===== src/rtl/qos_wrr_pkg.sv =====
// qos_wrr_pkg: arbitration mode and FSM encodings shared by the QoS block
package qos_wrr_pkg;
  typedef enum logic {INIT, ACTIVE} state_t;
  typedef enum logic [1:0] {QOS_RR = 2'd0, QOS_WRR = 2'd1, QOS_TABLE = 2'd2, QOS_RR3 = 2'd3} mode_t;
endpackage


===== src/rtl/qos_wrr_fifo.sv =====
// qos_wrr_fifo: single-clock FIFO holding the words of one virtual channel
module qos_wrr_fifo #(
  parameter int DATA_BITS  = 8,
  parameter int FIFO_DEPTH = 16
) (
  input  logic                          clk,
  input  logic                          rst,
  input  logic                          enb,
  input  logic                          push,
  input  logic                          pop,
  input  logic [DATA_BITS-1:0]          din,
  output logic [DATA_BITS-1:0]          dout,
  output logic [$clog2(FIFO_DEPTH):0]   count,
  output logic                          full,
  output logic                          empty
);
  localparam int AW = $clog2(FIFO_DEPTH);
  logic [DATA_BITS-1:0] mem [FIFO_DEPTH];
  logic [AW-1:0] wp, rp;
  logic do_push, do_pop;
  assign full = count == (AW + 1)'(FIFO_DEPTH);
  assign empty = count == '0;
  assign do_push = push && !full;
  assign do_pop = pop && !empty;
  assign dout = mem[rp];
  always_ff @(posedge clk) begin
    if (enb && do_push) mem[wp] <= din;
  end
  always_ff @(posedge clk) begin
    if (rst) begin
      wp <= '0;
      rp <= '0;
      count <= '0;
    end else if (enb) begin
      if (do_push) wp <= wp + 1'b1;
      if (do_pop) rp <= rp + 1'b1;
      count <= count + (AW + 1)'(do_push) - (AW + 1)'(do_pop);
    end
  end
endmodule


===== src/rtl/qos_wrr.sv =====
// qos_wrr: per-VC FIFOs with hysteresis flow control feeding one output
// through a round-robin / weighted / table-driven arbiter.
module qos_wrr
  import qos_wrr_pkg::*;
#(
  parameter int QUEUE_QUANTITY = 4,
  parameter int DATA_BITS      = 8,
  parameter int FIFO_DEPTH     = 16,
  parameter int MAX_WEIGHT     = 64,
  parameter int TABLE_SIZE     = 8
) (
  input  logic                                               clk,
  input  logic                                               rst,
  input  logic                                               enb,
  input  logic                                               iniciar,
  input  logic [$clog2(QUEUE_QUANTITY)-1:0]                  vc_id,
  input  logic [DATA_BITS-1:0]                               data_word,
  input  logic                                               wr_en,
  input  logic                                               rd_en,
  input  logic [$clog2(FIFO_DEPTH):0]                        umbral_max,
  input  logic [$clog2(FIFO_DEPTH):0]                        umbral_min,
  input  logic [1:0]                                         mem_seleccion_roundRobin,
  input  logic [QUEUE_QUANTITY*$clog2(MAX_WEIGHT)-1:0]       mem_pesos,
  input  logic [TABLE_SIZE*$clog2(MAX_WEIGHT)-1:0]           mem_pesosArbitraje,
  input  logic [TABLE_SIZE*$clog2(QUEUE_QUANTITY)-1:0]       mem_selecciones,
  output logic [QUEUE_QUANTITY-1:0]                          error_full,
  output logic [QUEUE_QUANTITY-1:0]                          pausa,
  output logic [QUEUE_QUANTITY-1:0]                          continuar,
  output logic                                               idle,
  output logic [DATA_BITS-1:0]                               dataOut,
  output logic                                               valid_out
);
  localparam int Q  = QUEUE_QUANTITY;
  localparam int QW = $clog2(Q);
  localparam int WW = $clog2(MAX_WEIGHT);
  localparam int CW = $clog2(FIFO_DEPTH) + 1;
  localparam int T  = TABLE_SIZE;
  localparam int TW = $clog2(T);
  state_t state;
  mode_t mode;
  logic [Q-1:0][WW-1:0] wgt;
  logic [T-1:0][WW-1:0] tcnt;
  logic [T-1:0][QW-1:0] tsel;
  logic [CW-1:0] umax, umin, umin_eff;
  logic [QW-1:0] ptr, ptr_inc, gnt;
  logic [TW-1:0] tidx, tnx;
  logic [TW:0] tpick;
  logic [WW-1:0] used, wq, tq;
  logic wstay, tstay, tok, act, wr, rd;
  logic [Q-1:0] empty, full, push, pop, werr;
  logic [Q-1:0][CW-1:0] count, cnt_nx;
  logic [Q-1:0][DATA_BITS-1:0] dout;
  for (genvar i = 0; i < Q; i++) begin : g_q
    qos_wrr_fifo #(.DATA_BITS(DATA_BITS), .FIFO_DEPTH(FIFO_DEPTH)) u_fifo (
      .clk(clk), .rst(rst), .enb(enb), .push(push[i]), .pop(pop[i]), .din(data_word),
      .dout(dout[i]), .count(count[i]), .full(full[i]), .empty(empty[i])
    );
    assign cnt_nx[i] = count[i] + CW'(push[i]) - CW'(pop[i]);
  end
  // first non-empty queue scanning upward from s, wrapping
  function automatic logic [QW-1:0] next_ne(input logic [Q-1:0] ne, input logic [QW-1:0] s);
    logic [QW-1:0] e;
    next_ne = s;
    for (int j = Q - 1; j >= 0; j--) begin
      e = QW'((int'(s) + j) % Q);
      if (ne[e]) next_ne = e;
    end
  endfunction
  // first table entry after k (k itself last) whose queue has data; MSB = found
  function automatic logic [TW:0] next_ent(input logic [Q-1:0] ne, input logic [T-1:0][QW-1:0] sel,
                                           input logic [TW-1:0] k);
    logic [TW-1:0] e;
    next_ent = '0;
    for (int j = T; j >= 1; j--) begin
      e = TW'((int'(k) + j) % T);
      if (ne[sel[e]]) next_ent = {1'b1, e};
    end
  endfunction
  assign act = state == ACTIVE;
  assign idle = &empty;
  assign umin_eff = umin >= umax ? umax - 1'b1 : umin;
  assign ptr_inc = ptr == QW'(Q - 1) ? '0 : ptr + 1'b1;
  assign wq = wgt[ptr] == '0 ? WW'(1) : wgt[ptr];
  assign tq = tcnt[tidx] == '0 ? WW'(1) : tcnt[tidx];
  assign wstay = !empty[ptr] && used < wq;
  assign tstay = !empty[tsel[tidx]] && used < tq;
  assign tpick = next_ent(~empty, tsel, tidx);
  assign tnx = tstay ? tidx : tpick[TW-1:0];
  assign tok = tstay || tpick[TW];
  assign gnt = mode == QOS_WRR ? (wstay ? ptr : next_ne(~empty, ptr_inc)) :
               mode == QOS_TABLE ? tsel[tnx] : next_ne(~empty, ptr);
  assign wr = enb && act && wr_en;
  // a table that maps to no non-empty queue cannot serve anything this cycle
  assign rd = enb && act && rd_en && !idle && (mode != QOS_TABLE || tok);
  assign push = (wr && !full[vc_id]) ? Q'(1) << vc_id : '0;
  assign werr = (wr && full[vc_id]) ? Q'(1) << vc_id : '0;
  assign pop = rd ? Q'(1) << gnt : '0;
  always_ff @(posedge clk) begin
    if (rst) begin
      state <= INIT;
      mode <= QOS_RR;
      wgt <= '0;
      tcnt <= '0;
      tsel <= '0;
      umax <= '0;
      umin <= '0;
      ptr <= '0;
      tidx <= '0;
      used <= '0;
      error_full <= '0;
      pausa <= '0;
      continuar <= '0;
      dataOut <= '0;
      valid_out <= 1'b0;
    end else if (enb) begin
      valid_out <= rd;
      if (rd) dataOut <= dout[gnt];
      error_full <= error_full | werr;
      for (int i = 0; i < Q; i++) begin
        continuar[i] <= act && pausa[i] && cnt_nx[i] <= umin_eff;
        if (act && (pausa[i] ? cnt_nx[i] <= umin_eff : cnt_nx[i] >= umax)) pausa[i] <= !pausa[i];
      end
      if (iniciar) begin
        state <= ACTIVE;
        mode <= mode_t'(mem_seleccion_roundRobin);
        wgt <= mem_pesos;
        tcnt <= mem_pesosArbitraje;
        tsel <= mem_selecciones;
        umax <= umbral_max;
        umin <= umbral_min;
        ptr <= '0;
        tidx <= '0;
        used <= '0;
      end else if (rd) begin
        ptr <= mode == QOS_WRR ? gnt : (gnt == QW'(Q - 1) ? QW'(0) : gnt + 1'b1);
        used <= (mode == QOS_WRR ? wstay : tstay) ? used + 1'b1 : WW'(1);
        tidx <= tnx;
      end
    end
  end
endmodule


===== config.mk =====
export PLATFORM = asap7
export DESIGN_NAME = qos_wrr
export DESIGN_NICKNAME = d
export VERILOG_FILES = /design/src/rtl/qos_wrr_pkg.sv /design/src/rtl/qos_wrr_fifo.sv /design/src/rtl/qos_wrr.sv
export SDC_FILE = /design/constraint.sdc
export NUM_CORES = 1
export LEC_CHECK = 0
export ABC_AREA = 0
export BUFFER_PORTS_ARGS = -buffer_cell BUFx2_ASAP7_75t_R
export CAP_MARGIN = 20
export CELL_PAD_IN_SITES_DETAIL_PLACEMENT = 0
export CELL_PAD_IN_SITES_GLOBAL_PLACEMENT = 1
export CORE_MARGIN = 2.5
export CORE_UTILIZATION = 50
export CORNER = BC
export CTS_CLUSTER_DIAMETER = 30
export DETAILED_ROUTE_END_ITERATION = 6
export PLACE_DENSITY = 0.91
export RECOVER_POWER = 50
export SETUP_SLACK_MARGIN = 50.0
export SLEW_MARGIN = 20
export SYNTH_ARGS = -nofsm -noshare
export SYNTH_HDL_FRONTEND = slang
export SYNTH_HIERARCHICAL = 1
export SYNTH_MINIMUM_KEEP_SIZE = 0
export SYNTH_SLANG_ARGS = --single-unit

===== constraint.sdc =====
# times in ps, capacitances in fF
create_clock -name clk -period 910 [get_ports clk]
set_input_delay 45.5 -clock clk [delete_from_list [all_inputs] [get_ports clk]]
set_output_delay 45.5 -clock clk [all_outputs]
set_load 2 [all_outputs]

==> results of run 1 <==
worst min path at each step:
stage,to,slack [ps],cells after the start
6_report,tcnt[7],10,4
5_1_grt,tcnt[7],3,4
4_1_cts,wgt[12],1,4
3_5_place_dp,g_q[3].u_fifo/mem[4][5],36,1
3_3_place_gp,g_q[3].u_fifo/mem[4][5],36,1
2_1_floorplan,g_q[3].u_fifo/mem[4][5],35,1
power by group through the flow:
stage / clock, uW / sequential, uW / combinational (uW)
floorplan: 0 / 1270 / 404
global placement: 0 / 1280 / 454
detailed placement: 0 / 1280 / 456
CTS: 892 / 1240 / 477
global route: 922 / 1240 / 502
finish: 887 / 1240 / 486
state kept, by name, indices dropped and copies added, names as in the netlist, named ones only:
signal / cells
g_q.u_fifo/mem: 512
tcnt: 48
wgt: 24
g_q.u_fifo/count: 20
g_q.u_fifo/rp: 16
g_q.u_fifo/wp: 16
tsel: 16
dataOut: 8
used: 6
umax: 5
umin: 5
continuar: 4
error_full: 4
pausa: 4
tidx: 3
mode: 2
ptr: 2
act: 1
valid_out: 1
routing by layer:
metal  up-vias  track usage  part of all wire
M1       16149            -                 -
M2       22930        0.251              0.38
M3        2859        0.197              0.48
M4         200       0.0175              0.11
M5           0       0.0190             0.026
M6           0            0                 0
M7           -            0                 0
synthesized netlist by cell type (all sizes together):
library cell	instances	share of area
OAI21	53	0.011
OA222	6	0.0019
INV	585	0.045
AO222	9	0.0028
AOI22	2	0.00052
AO22	8	0.0019
NAND3	17	0.0048
AOI21	98	0.020
AND3	349	0.054
OR3	83	0.013
NOR2	149	0.023
OR5	9	0.0019
DFFHQN	713	0.37
OAI22	6	0.0015
AO33	6	0.0015
OA31	3	0.0012
OR2	45	0.0070
NOR3	7	0.0020
AO32	5	0.0010
AOI211	19	0.0059
AO221	10	0.0026
AO21	622	0.097
AND2	140	0.022
OA22	9	0.0023
AOI221	6	0.0022
AO211	14	0.0058
NAND2	514	0.080
AND5	17	0.0038
XNOR2	34	0.0098
BUF	359	0.052
OR4	29	0.0052
MAJ	16	0.0037
OA21	89	0.016
FA	8	0.0029
OA33	48	0.012
OA211	446	0.092
OA221	2	0.00083
AND4	98	0.018
XOR2	14	0.0040
tightest hold or removal path, delay by kind of cell:
family	cells	cell delay, ps
AO/OA/AOI/OAI	1	21
buffers and inverters	3	34
area by class of cell:
class                   instances  area (um^2)
clock buffers                  65         15.4
flip-flops and latches        713          208
clock inverters                 4        0.612
repair buffers                381         29.2
well taps                     308         8.98
inverters                     585         25.7
fillers                      5516          523
multi-input cells            2990          302
logic make-up after synthesis:
group / Yosys count / share of synthesized area
AOI/OAI and AO/OA: 1461 / 0.280
xor gates and xnor gates: 48 / 0.0138
adders and majority gates: 24 / 0.00660
buffers and inverters: 944 / 0.0974
DFF: 713 / 0.368
and+or+nand+nor: 1457 / 0.234
per-stage QoR:
stage	std cells	area, um^2	hold slack (ps)	worst slack [ps]
final	5046	590	9.67	108
after global routing	5046	590	3.35	108
after CTS	5043	590	1.35	140
after detailed placement	4766	559	36.4	146
after global placement	4764	558	36.1	153
after floorplan	4647	565	35.2	229
==> impl_metrics.env, run 1 <==
export IMPL_outcome="finished with violations"
export IMPL_violations="capacitance limit, slew limit"
export IMPL_die_area_um2=1490
export IMPL_slowest_stage="OA211x2"
export IMPL_die_x_um=38.6
export IMPL_slew_headroom=-0.262
export IMPL_gr_usage_all_layers=0.0998
export IMPL_setup_viol=0
export IMPL_r2r_cells=26
export IMPL_ys_types=53
export IMPL_cts_setup_buffers=0
export IMPL_cp_depth=26
export IMPL_switchingPower_uw=693
export IMPL_drive_above_1_share=0.286
export IMPL_synth_seq_cells=713
export IMPL_syn_nets=4771
export IMPL_power_frac_clock=0.339
export IMPL_fin_crit_ps=802
export IMPL_routed_wl_m3_mm=6.16
export IMPL_initial_core_util=0.508
export IMPL_drc=0
export IMPL_wl_m2_mm=4.98
export IMPL_worstSetupPathType="flop to flop"
export IMPL_areaGrowthSynthToFinish_pct=4.42
export IMPL_ys_seq_area_frac=0.368
export IMPL_grt_start_max_net_pins=112
export IMPL_cts_sinks=713
export IMPL_core_um2=1110
export IMPL_drtIter0Drc=1173
export IMPL_finClkSkew_ps=9.68
export IMPL_netlist_area_um2=565
export IMPL_wl_mm=12.9
export IMPL_p_int_uw=1920
export IMPL_fin_crit_sh=0.881
export IMPL_cp_endpoint="continuar[2]"
export IMPL_nets=4833
export IMPL_hpwl_mm=8.42
export IMPL_crit_path_end_kind="flop"
export IMPL_path_delay_family="compound AO/OA/AOI/OAI gates"
export IMPL_die_y_um=38.6
export IMPL_vias=42138
export IMPL_synthCells=4647
export IMPL_hold_start="mem_pesosArbitraje[7]"
export IMPL_h_tree_depth=2
export IMPL_pwr_share_seq=0.475
export IMPL_cap_violations=1
export IMPL_gp_congestion=0.599
export IMPL_critPathRequiredTime_ps=971
export IMPL_wl_m4_mm=1.47
export IMPL_io_pins=138
export IMPL_totalPowerFinal_uw=2610
export IMPL_final_common_cell="DFFHQNx1"
export IMPL_cellPowerDensity_nw_per_um2=4430
export IMPL_cts_buffers=38
export IMPL_grt_pass1_vias=36515
export IMPL_ir_drop_mv=2.21
export IMPL_power_leakage_uw=0.408
export IMPL_clk_pin_slew_ps=16
export IMPL_final_util=0.530
export IMPL_cpPeakStageDelay_ps=81
export IMPL_start_kind="flop"
export IMPL_rr_endpoint="continuar[2]"
export IMPL_root_buffer="BUFx8"
export IMPL_num_rows=123
export IMPL_tightestPinTransition_ps=404
export IMPL_cts_tree="done"
export IMPL_grt_remaining_overflow=0
export IMPL_wire_per_inst_um=2.56
export IMPL_ys_warnings_count=36
export IMPL_swShare=0.265
export IMPL_report_final_slew_viol_count=112
export IMPL_comb_power_share=0.186
export IMPL_viasPerCell=8.35
export IMPL_synth_avg_cell_area_um2=0.122
export IMPL_cts_hold_buf=208
export IMPL_worst_path_buf_inv=2
export IMPL_grt_first_pass_wirelength_mm=19.7
export IMPL_hp_class="primary input to flop"
export IMPL_layout_common_cells="DFFHQNx1 (707), AO21x1 (608), INVx1 (581)"
export IMPL_num_antenna_cells=0
export IMPL_io_buffers=137
export IMPL_r2r_start="tidx[0]"
export IMPL_clockBufferDepth=3
export IMPL_max_freq_ghz=1.25
export IMPL_clock_latency_ps=78
export IMPL_path_max_fanout=72
export IMPL_drt_antenna_violating_nets=0
export IMPL_startpoint="tidx[0]"
export IMPL_worstPathArrival_ps=863
export IMPL_final_setup_tns_ps=0
export IMPL_drtPass1Iterations=5
export IMPL_r2r_setup_slack_ps=108
export IMPL_hold_violations=0
export IMPL_rsz0062_at_grt="no"
export IMPL_cts_resized=0
No activity file was read; power rests on OpenSTA's default activity.
==> run 2, diff against run 1 <==
==> constraint.sdc (replaced) <==
# times in ps, capacitances in fF
create_clock -name clk -period 850 [get_ports clk]
set_input_delay 42.5 -clock clk [delete_from_list [all_inputs] [get_ports clk]]
set_output_delay 42.5 -clock clk [all_outputs]
set_load 2 [all_outputs]
==> run 2 against run 1 <==
  * The run still ends with capacitance limit, slew limit unresolved
  * First-iteration DRC count grew 11%
  * Maximum frequency grew 6.7%
  * Clock power grew 11%
  * Global-route usage is essentially flat
  * Non-clock buffer count grew 47
  * Sequential power grew 7%
  * Cell count grew 0.89%
  * Sequential cell count is the same
  * Total power grew 8.5%
  * Largest cell class unchanged
==> impl_metrics.env, run 2 (synthesis results as in run 1) <==
export IMPL_outcome="finished with violations"
export IMPL_violations="capacitance limit, slew limit"
export IMPL_reg_largest_list="g_q.u_fifo/mem (512), tcnt (48), wgt (24)"
export IMPL_final_common_cell="DFFHQNx1"
export IMPL_layout_common_cells="DFFHQNx1 (707), AO21x1 (608), INVx1 (581)"
export IMPL_h_tree_depth=2
export IMPL_start_kind="flop"
export IMPL_gr_usage_all_layers=0.0998
export IMPL_hp_class="primary input to flop"
export IMPL_hpwl_mm=8.40
export IMPL_routed_wl_m3_mm=6.21
export IMPL_startpoint="g_q[3].u_fifo/count[1]"
export IMPL_tightestPinTransition_ps=379
export IMPL_num_rows=123
export IMPL_wl_m2_mm=5.08
export IMPL_die_area_um2=1490
export IMPL_clockBufferDepth=3
export IMPL_initial_core_util=0.508
export IMPL_wl_mm=13.0
export IMPL_report_final_slew_viol_count=65
export IMPL_worstPathArrival_ps=812
export IMPL_min_path_cells=2
export IMPL_cts_resized=0
export IMPL_areaGrowthSynthToFinish_pct=5.15
export IMPL_final_cell_area_um2=594
export IMPL_wl_m4_mm=1.40
export IMPL_power_leakage_uw=0.412
export IMPL_cp_endpoint="continuar[2]"
export IMPL_worstSetupPathType="flop to flop"
export IMPL_largest_register_ffs=512
export IMPL_cts_buffers=39
export IMPL_clk_pin_slew_ps=17
export IMPL_clock_latency_ps=79
export IMPL_vias=41850
export IMPL_grt_first_pass_wirelength_mm=19.6
export IMPL_crit_path_end_kind="flop"
export IMPL_placement_cell_area_um2=559
export IMPL_cts_tree="done"
export IMPL_ir_drop_mv=2.24
export IMPL_core_um2=1110
export IMPL_die_x_um=38.6
export IMPL_path_max_fanout=24
export IMPL_hold_violations=0
export IMPL_fin_crit_sh=0.884
export IMPL_cellPowerDensity_nw_per_um2=4770
export IMPL_io_pins=138
export IMPL_io_buffers=137
export IMPL_grt_pass1_vias=36222
export IMPL_fin_crit_ps=752
export IMPL_cts_setup_buffers=0
export IMPL_viasPerCell=8.22
export IMPL_grt_start_max_net_pins=86
export IMPL_drc=0
export IMPL_root_buffer="BUFx8"
export IMPL_drtIter0Drc=1297
export IMPL_cap_violations=1
export IMPL_slew_headroom=-0.184
export IMPL_drtPass1Iterations=6
export IMPL_nets=4881
export IMPL_cts_sinks=713
export IMPL_critPathRequiredTime_ps=911
export IMPL_finClkSkew_ps=9.92
export IMPL_drt_antenna_violating_nets=0
export IMPL_num_antenna_cells=0
export IMPL_r2r_start="g_q[3].u_fifo/count[1]"
export IMPL_top_register="g_q.u_fifo/mem"
export IMPL_grt_remaining_overflow=0
export IMPL_drive_above_1_share=0.293
export IMPL_max_freq_ghz=1.33
export IMPL_final_setup_tns_ps=0
export IMPL_rsz0062_at_grt="no"
export IMPL_r2r_setup_slack_ps=98
export IMPL_setup_viol=0
export IMPL_gp_congestion=0.601
export IMPL_rr_endpoint="continuar[2]"
export IMPL_wire_per_inst_um=2.56
export IMPL_die_y_um=38.6
export IMPL_r2r_cells=25
==> run 2: worst min path at each step <==
| stage | start | end |
|---|---|---|
| final | data_word[3] | g_q[0].u_fifo/mem[4][3] |
| after global routing | data_word[3] | g_q[0].u_fifo/mem[4][3] |
| after floorplan | g_q[3].u_fifo/mem[4][5] | g_q[3].u_fifo/mem[4][5] |
| after global placement | g_q[3].u_fifo/mem[4][5] | g_q[3].u_fifo/mem[4][5] |
| after CTS | mem_pesosArbitraje[44] | tcnt[44] |
| after detailed placement | g_q[3].u_fifo/mem[4][3] | g_q[3].u_fifo/mem[4][3] |
==> run 2: critical path: stages (launching register included) <==
cell and delay, ps:
DFFHQNx1 63, AND5x2 61, INVx1 37, OA211x2 43, OAI22x1 16, AO221x1 23, AOI21x1 30, AND2x2 30
OA22x2 26, OR4x1 27, AO221x1 24, AND5x1 30, OA211x2 39, XNOR2x1 24, OR5x1 38, FAx1 31
AND3x1 25, AO21x1 13, XOR2x2 23, OAI22x1 11, INVx1 13, AND3x1 15, AO21x1 16, OR4x1 28
AO21x1 18, AOI21x1 8
==> run 2: what timing repair did <==
item / CTS / global route
hold endpoints to repair: 108 / 0
hold buffers: 251 / 0
setup endpoints to repair: 0 / 0
==> run 2: layout make-up <==
cell class              instances  area [um^2]
fillers                      5485          519
clock buffers                  59         15.5
flip-flops and latches        713          208
well taps                     308         8.98
repair buffers                428         32.6
clock inverters                 8         1.28
inverters                     585         25.7
multi-input cells            2990          302
==> run 2: report_power, final <==
group	switching [uW]	internal [uW]	total, uW
Combinational	261	264	526
Sequential	30.4	1300	1330
Clock	464	518	982
==> run 2: routing by layer <==
| layer | track usage | vias to the layer above | part of all wire |
|---|---|---|---|
| M3 | 0.198 | 2549 | 0.48 |
| M1 | - | 16240 | - |
| M5 | 0.0181 | 0 | 0.026 |
| M7 | 0 | - | 0 |
| M6 | 0 | 0 | 0 |
| M4 | 0.0214 | 202 | 0.11 |
| M2 | 0.248 | 22859 | 0.39 |
==> run 2: metrics by stage <==
stage	instances	hold slack (ps)	power [uW]	setup WS [ps]	util
3_5_place_dp	4770	36.4	1860	110	0.502
5_1_grt	5091	0.163	2890	75.2	0.534
6_report	5091	5.22	2840	98.4	0.534
2_1_floorplan	4647	35.2	1790	169	-
3_3_place_gp	4769	36.1	1860	119	0.502
4_1_cts	5088	0.0109	2830	105	0.533
==> run 3, diff against run 2 <==
--- a/config.mk
+++ b/config.mk
@@ -7,14 +7,14 @@
 export LEC_CHECK = 0
 export ABC_AREA = 0
 export BUFFER_PORTS_ARGS = -buffer_cell BUFx2_ASAP7_75t_R
-export CAP_MARGIN = 20
+export CAP_MARGIN = 40
 export CELL_PAD_IN_SITES_DETAIL_PLACEMENT = 0
 export CELL_PAD_IN_SITES_GLOBAL_PLACEMENT = 1
-export CORE_MARGIN = 2.5
 export CORE_UTILIZATION = 50
 export CORNER = BC
 export CTS_CLUSTER_DIAMETER = 30
 export DETAILED_ROUTE_END_ITERATION = 6
+export MAX_ROUTING_LAYER = M5
 export PLACE_DENSITY = 0.91
 export RECOVER_POWER = 50
 export SETUP_SLACK_MARGIN = 50.0
==> run 3 against run 2 <==
  * The run ends with slew limit unresolved
  * First-iteration DRC count is 3.4% higher
  * Combinational power hardly changed
  * Utilization is 0.40 points lower
  * Clock power hardly changed
  * Worst setup slack worse by 17 ps
  * Cell count is 0.37% lower
  * Clock-buffer cell count is 6 higher
  * Sequential power hardly changed
  * Via count hardly changed
  * Clock skew is 0.31 ps higher
  * Sequential share of layout area is 0.077 points lower
  * Largest power group unchanged
==> impl_metrics.env, run 3 (synthesis results as in run 1) <==
export IMPL_core_um2=1120
export IMPL_setup_viol=0
export IMPL_switchingPower_uw=759
export IMPL_multi_input_area_um2=302
export IMPL_p_int_uw=2100
export IMPL_stdcell_count=5072
export IMPL_grt_start_max_net_pins=94
export IMPL_setup_ws_ps=81.5
export IMPL_initial_core_util=0.503
export IMPL_path_max_fanout=33
export IMPL_cts_setup_buffers=0
export IMPL_max_freq_ghz=1.30
export IMPL_critPathRequiredTime_ps=912
export IMPL_crit_top_cell="AO21x1"
export IMPL_h_tree_depth=2
export IMPL_worst_path_buf_inv=3
export IMPL_wl_mm=12.9
export IMPL_grt_first_pass_wirelength_mm=19.7
export IMPL_num_antenna_cells=0
export IMPL_violations="slew limit"
export IMPL_r2r_cells=27
export IMPL_io_buffers=137
export IMPL_io_pins=138
export IMPL_layout_common_cells="DFFHQNx1 (707), AO21x1 (608), INVx1 (581)"
export IMPL_final_setup_tns_ps=0
export IMPL_startpoint="tidx[1]"
export IMPL_gp_congestion=0.642
export IMPL_outcome="finished with violations"
export IMPL_grt_remaining_overflow=0
export IMPL_viasPerCell=8.25
export IMPL_wire_per_inst_um=2.54
export IMPL_grt_pass1_vias=36283
export IMPL_fin_crit_sh=0.904
export IMPL_drt_antenna_violating_nets=0
export IMPL_cts_sinks=713
export IMPL_hold_violations=0
export IMPL_hp_class="primary input to flop"
export IMPL_die_x_um=35.6
export IMPL_cts_buffers=38
export IMPL_cp_depth=27
export IMPL_die_y_um=35.6
export IMPL_r2r_start="tidx[1]"
export IMPL_cpPeakStageDelay_ps=84
export IMPL_post_place_cells=4787
export IMPL_clk_pin_slew_ps=18
export IMPL_path_delay_family="compound AO/OA/AOI/OAI gates"
export IMPL_drtPass1Iterations=6
export IMPL_rsz0062_at_grt="no"
export IMPL_root_buffer="BUFx8"
export IMPL_largest_register_ffs=512
export IMPL_totalPowerFinal_uw=2860
export IMPL_pwr_share_seq=0.465
export IMPL_drc=0
export IMPL_vias=41859
export IMPL_comb_power_share=0.184
export IMPL_drtIter0Drc=1341
export IMPL_final_common_cell="DFFHQNx1"
export IMPL_reg_largest_list="g_q.u_fifo/mem (512), tcnt (48), wgt (24)"
export IMPL_cp_endpoint="continuar[2]"
export IMPL_rr_endpoint="continuar[2]"
export IMPL_cap_violations=0
export IMPL_ir_drop_mv=2.27
export IMPL_finClkSkew_ps=10.2
export IMPL_start_kind="flop"
export IMPL_fin_crit_ps=768
export IMPL_tightestPinTransition_ps=326
export IMPL_power_frac_clock=0.351
export IMPL_die_area_um2=1270
export IMPL_nets=4855
export IMPL_report_final_slew_viol_count=26
export IMPL_power_leakage_uw=0.416
export IMPL_r2r_setup_slack_ps=82
export IMPL_slew_headroom=-0.0180
export IMPL_swShare=0.266
export IMPL_num_fill_cells=5586
export IMPL_regArea_um2=208
export IMPL_worstSetupPathType="flop to flop"
export IMPL_drive_above_1_share=0.290
export IMPL_clock_latency_ps=80
export IMPL_hpwl_mm=8.44
export IMPL_placement_cell_area_um2=563
export IMPL_cellPowerDensity_nw_per_um2=4800
export IMPL_gr_usage_all_layers=0.154
export IMPL_num_rows=124
export IMPL_crit_path_end_kind="flop"
export IMPL_cts_tree="done"
export IMPL_place_ws_ps=93.3
export IMPL_areaGrowthSynthToFinish_pct=5.38
export IMPL_slowest_stage="DFFHQNx2"
export IMPL_top_register="g_q.u_fifo/mem"
export IMPL_worstPathArrival_ps=830
export IMPL_clockBufferDepth=3
export IMPL_final_cell_area_um2=596
run 3: cell types whose count changed in the layout (fill, tap and decap cells not counted), sizes merged:
| cell | change |
|---|---|
| BUF | -19 |
| INV | -3 |
run 3: worst reg2reg max path, stage by stage (launching register included):
cell      delay (ps)
DFFHQNx2          84
BUFx3             50
OAI21x1           22
NAND2x1           21
OR3x1             31
OA211x2           28
AO21x1            18
OAI21x1           35
INVx1             28
OA21x2            26
OA22x2            26
OR4x1             28
AO221x1           24
AND5x1            27
OA211x2           38
XNOR2x1           27
OR5x1             39
FAx1              31
AND3x1            26
AO21x1            14
XOR2x2            23
OAI22x1           12
INVx1             13
AND3x1            14
AO21x1            15
OR4x1             28
AO21x1            18
AOI21x1            9
run 3: routing by layer:
| metal | global-route usage | wire length [um] | vias up |
|---|---|---|---|
| M6 | - | 0 | 0 |
| M3 | 0.236 | 6210 | 2858 |
| M2 | 0.295 | 4920 | 22581 |
| M1 | - | - | 16194 |
| M4 | 0.0248 | 1530 | 226 |
| M5 | 0.0183 | 257 | 0 |
| M7 | - | 0 | - |
run 3: worst min-delay path by stage:
| stage | from | to | depth (start not counted) |
|---|---|---|---|
| floorplan | g_q[3].u_fifo/mem[4][5] | g_q[3].u_fifo/mem[4][5] | 1 |
| global placement | g_q[3].u_fifo/mem[4][7] | g_q[3].u_fifo/mem[4][7] | 1 |
| detailed placement | g_q[3].u_fifo/mem[4][6] | g_q[3].u_fifo/mem[4][6] | 1 |
| CTS | mem_pesos[22] | wgt[22] | 4 |
| global route | mem_selecciones[12] | tsel[12] | 4 |
| finish | data_word[1] | g_q[0].u_fifo/mem[4][1] | 3 |
run 3: layout make-up:
type,instances,area share
tap,311,0.0152
clock buffer,65,0.0273
timing repair buffer,403,0.0559
inverter,585,0.0431
multi-input combinational,2990,0.508
sequential,713,0.349
clock inverter,5,0.00174
run 3: metrics by stage:
stage,hold slack (ps),utilization
detailed placement,36.3,0.501
floorplan,35.2,-
global placement,36.0,0.497
finish,7.64,0.530
CTS,0.00364,0.530
global route,1.29,0.530
run 3: timing repair:
item                                    4_1_cts  5_1_grt
endpoints found under the hold margin       126        0
resized for setup                             0        0
hold buffers                                213        0
endpoints found under the setup margin        0        0
run 3: power by group through the flow:
stage	Sequential [uW]	Clock (uW)	Combinational, uW
6_report	1330	1000	526
5_1_grt	1330	1040	544
4_1_cts	1330	1010	517
3_5_place_dp	1370	0	494
3_3_place_gp	1370	0	488
2_1_floorplan	1360	0	433
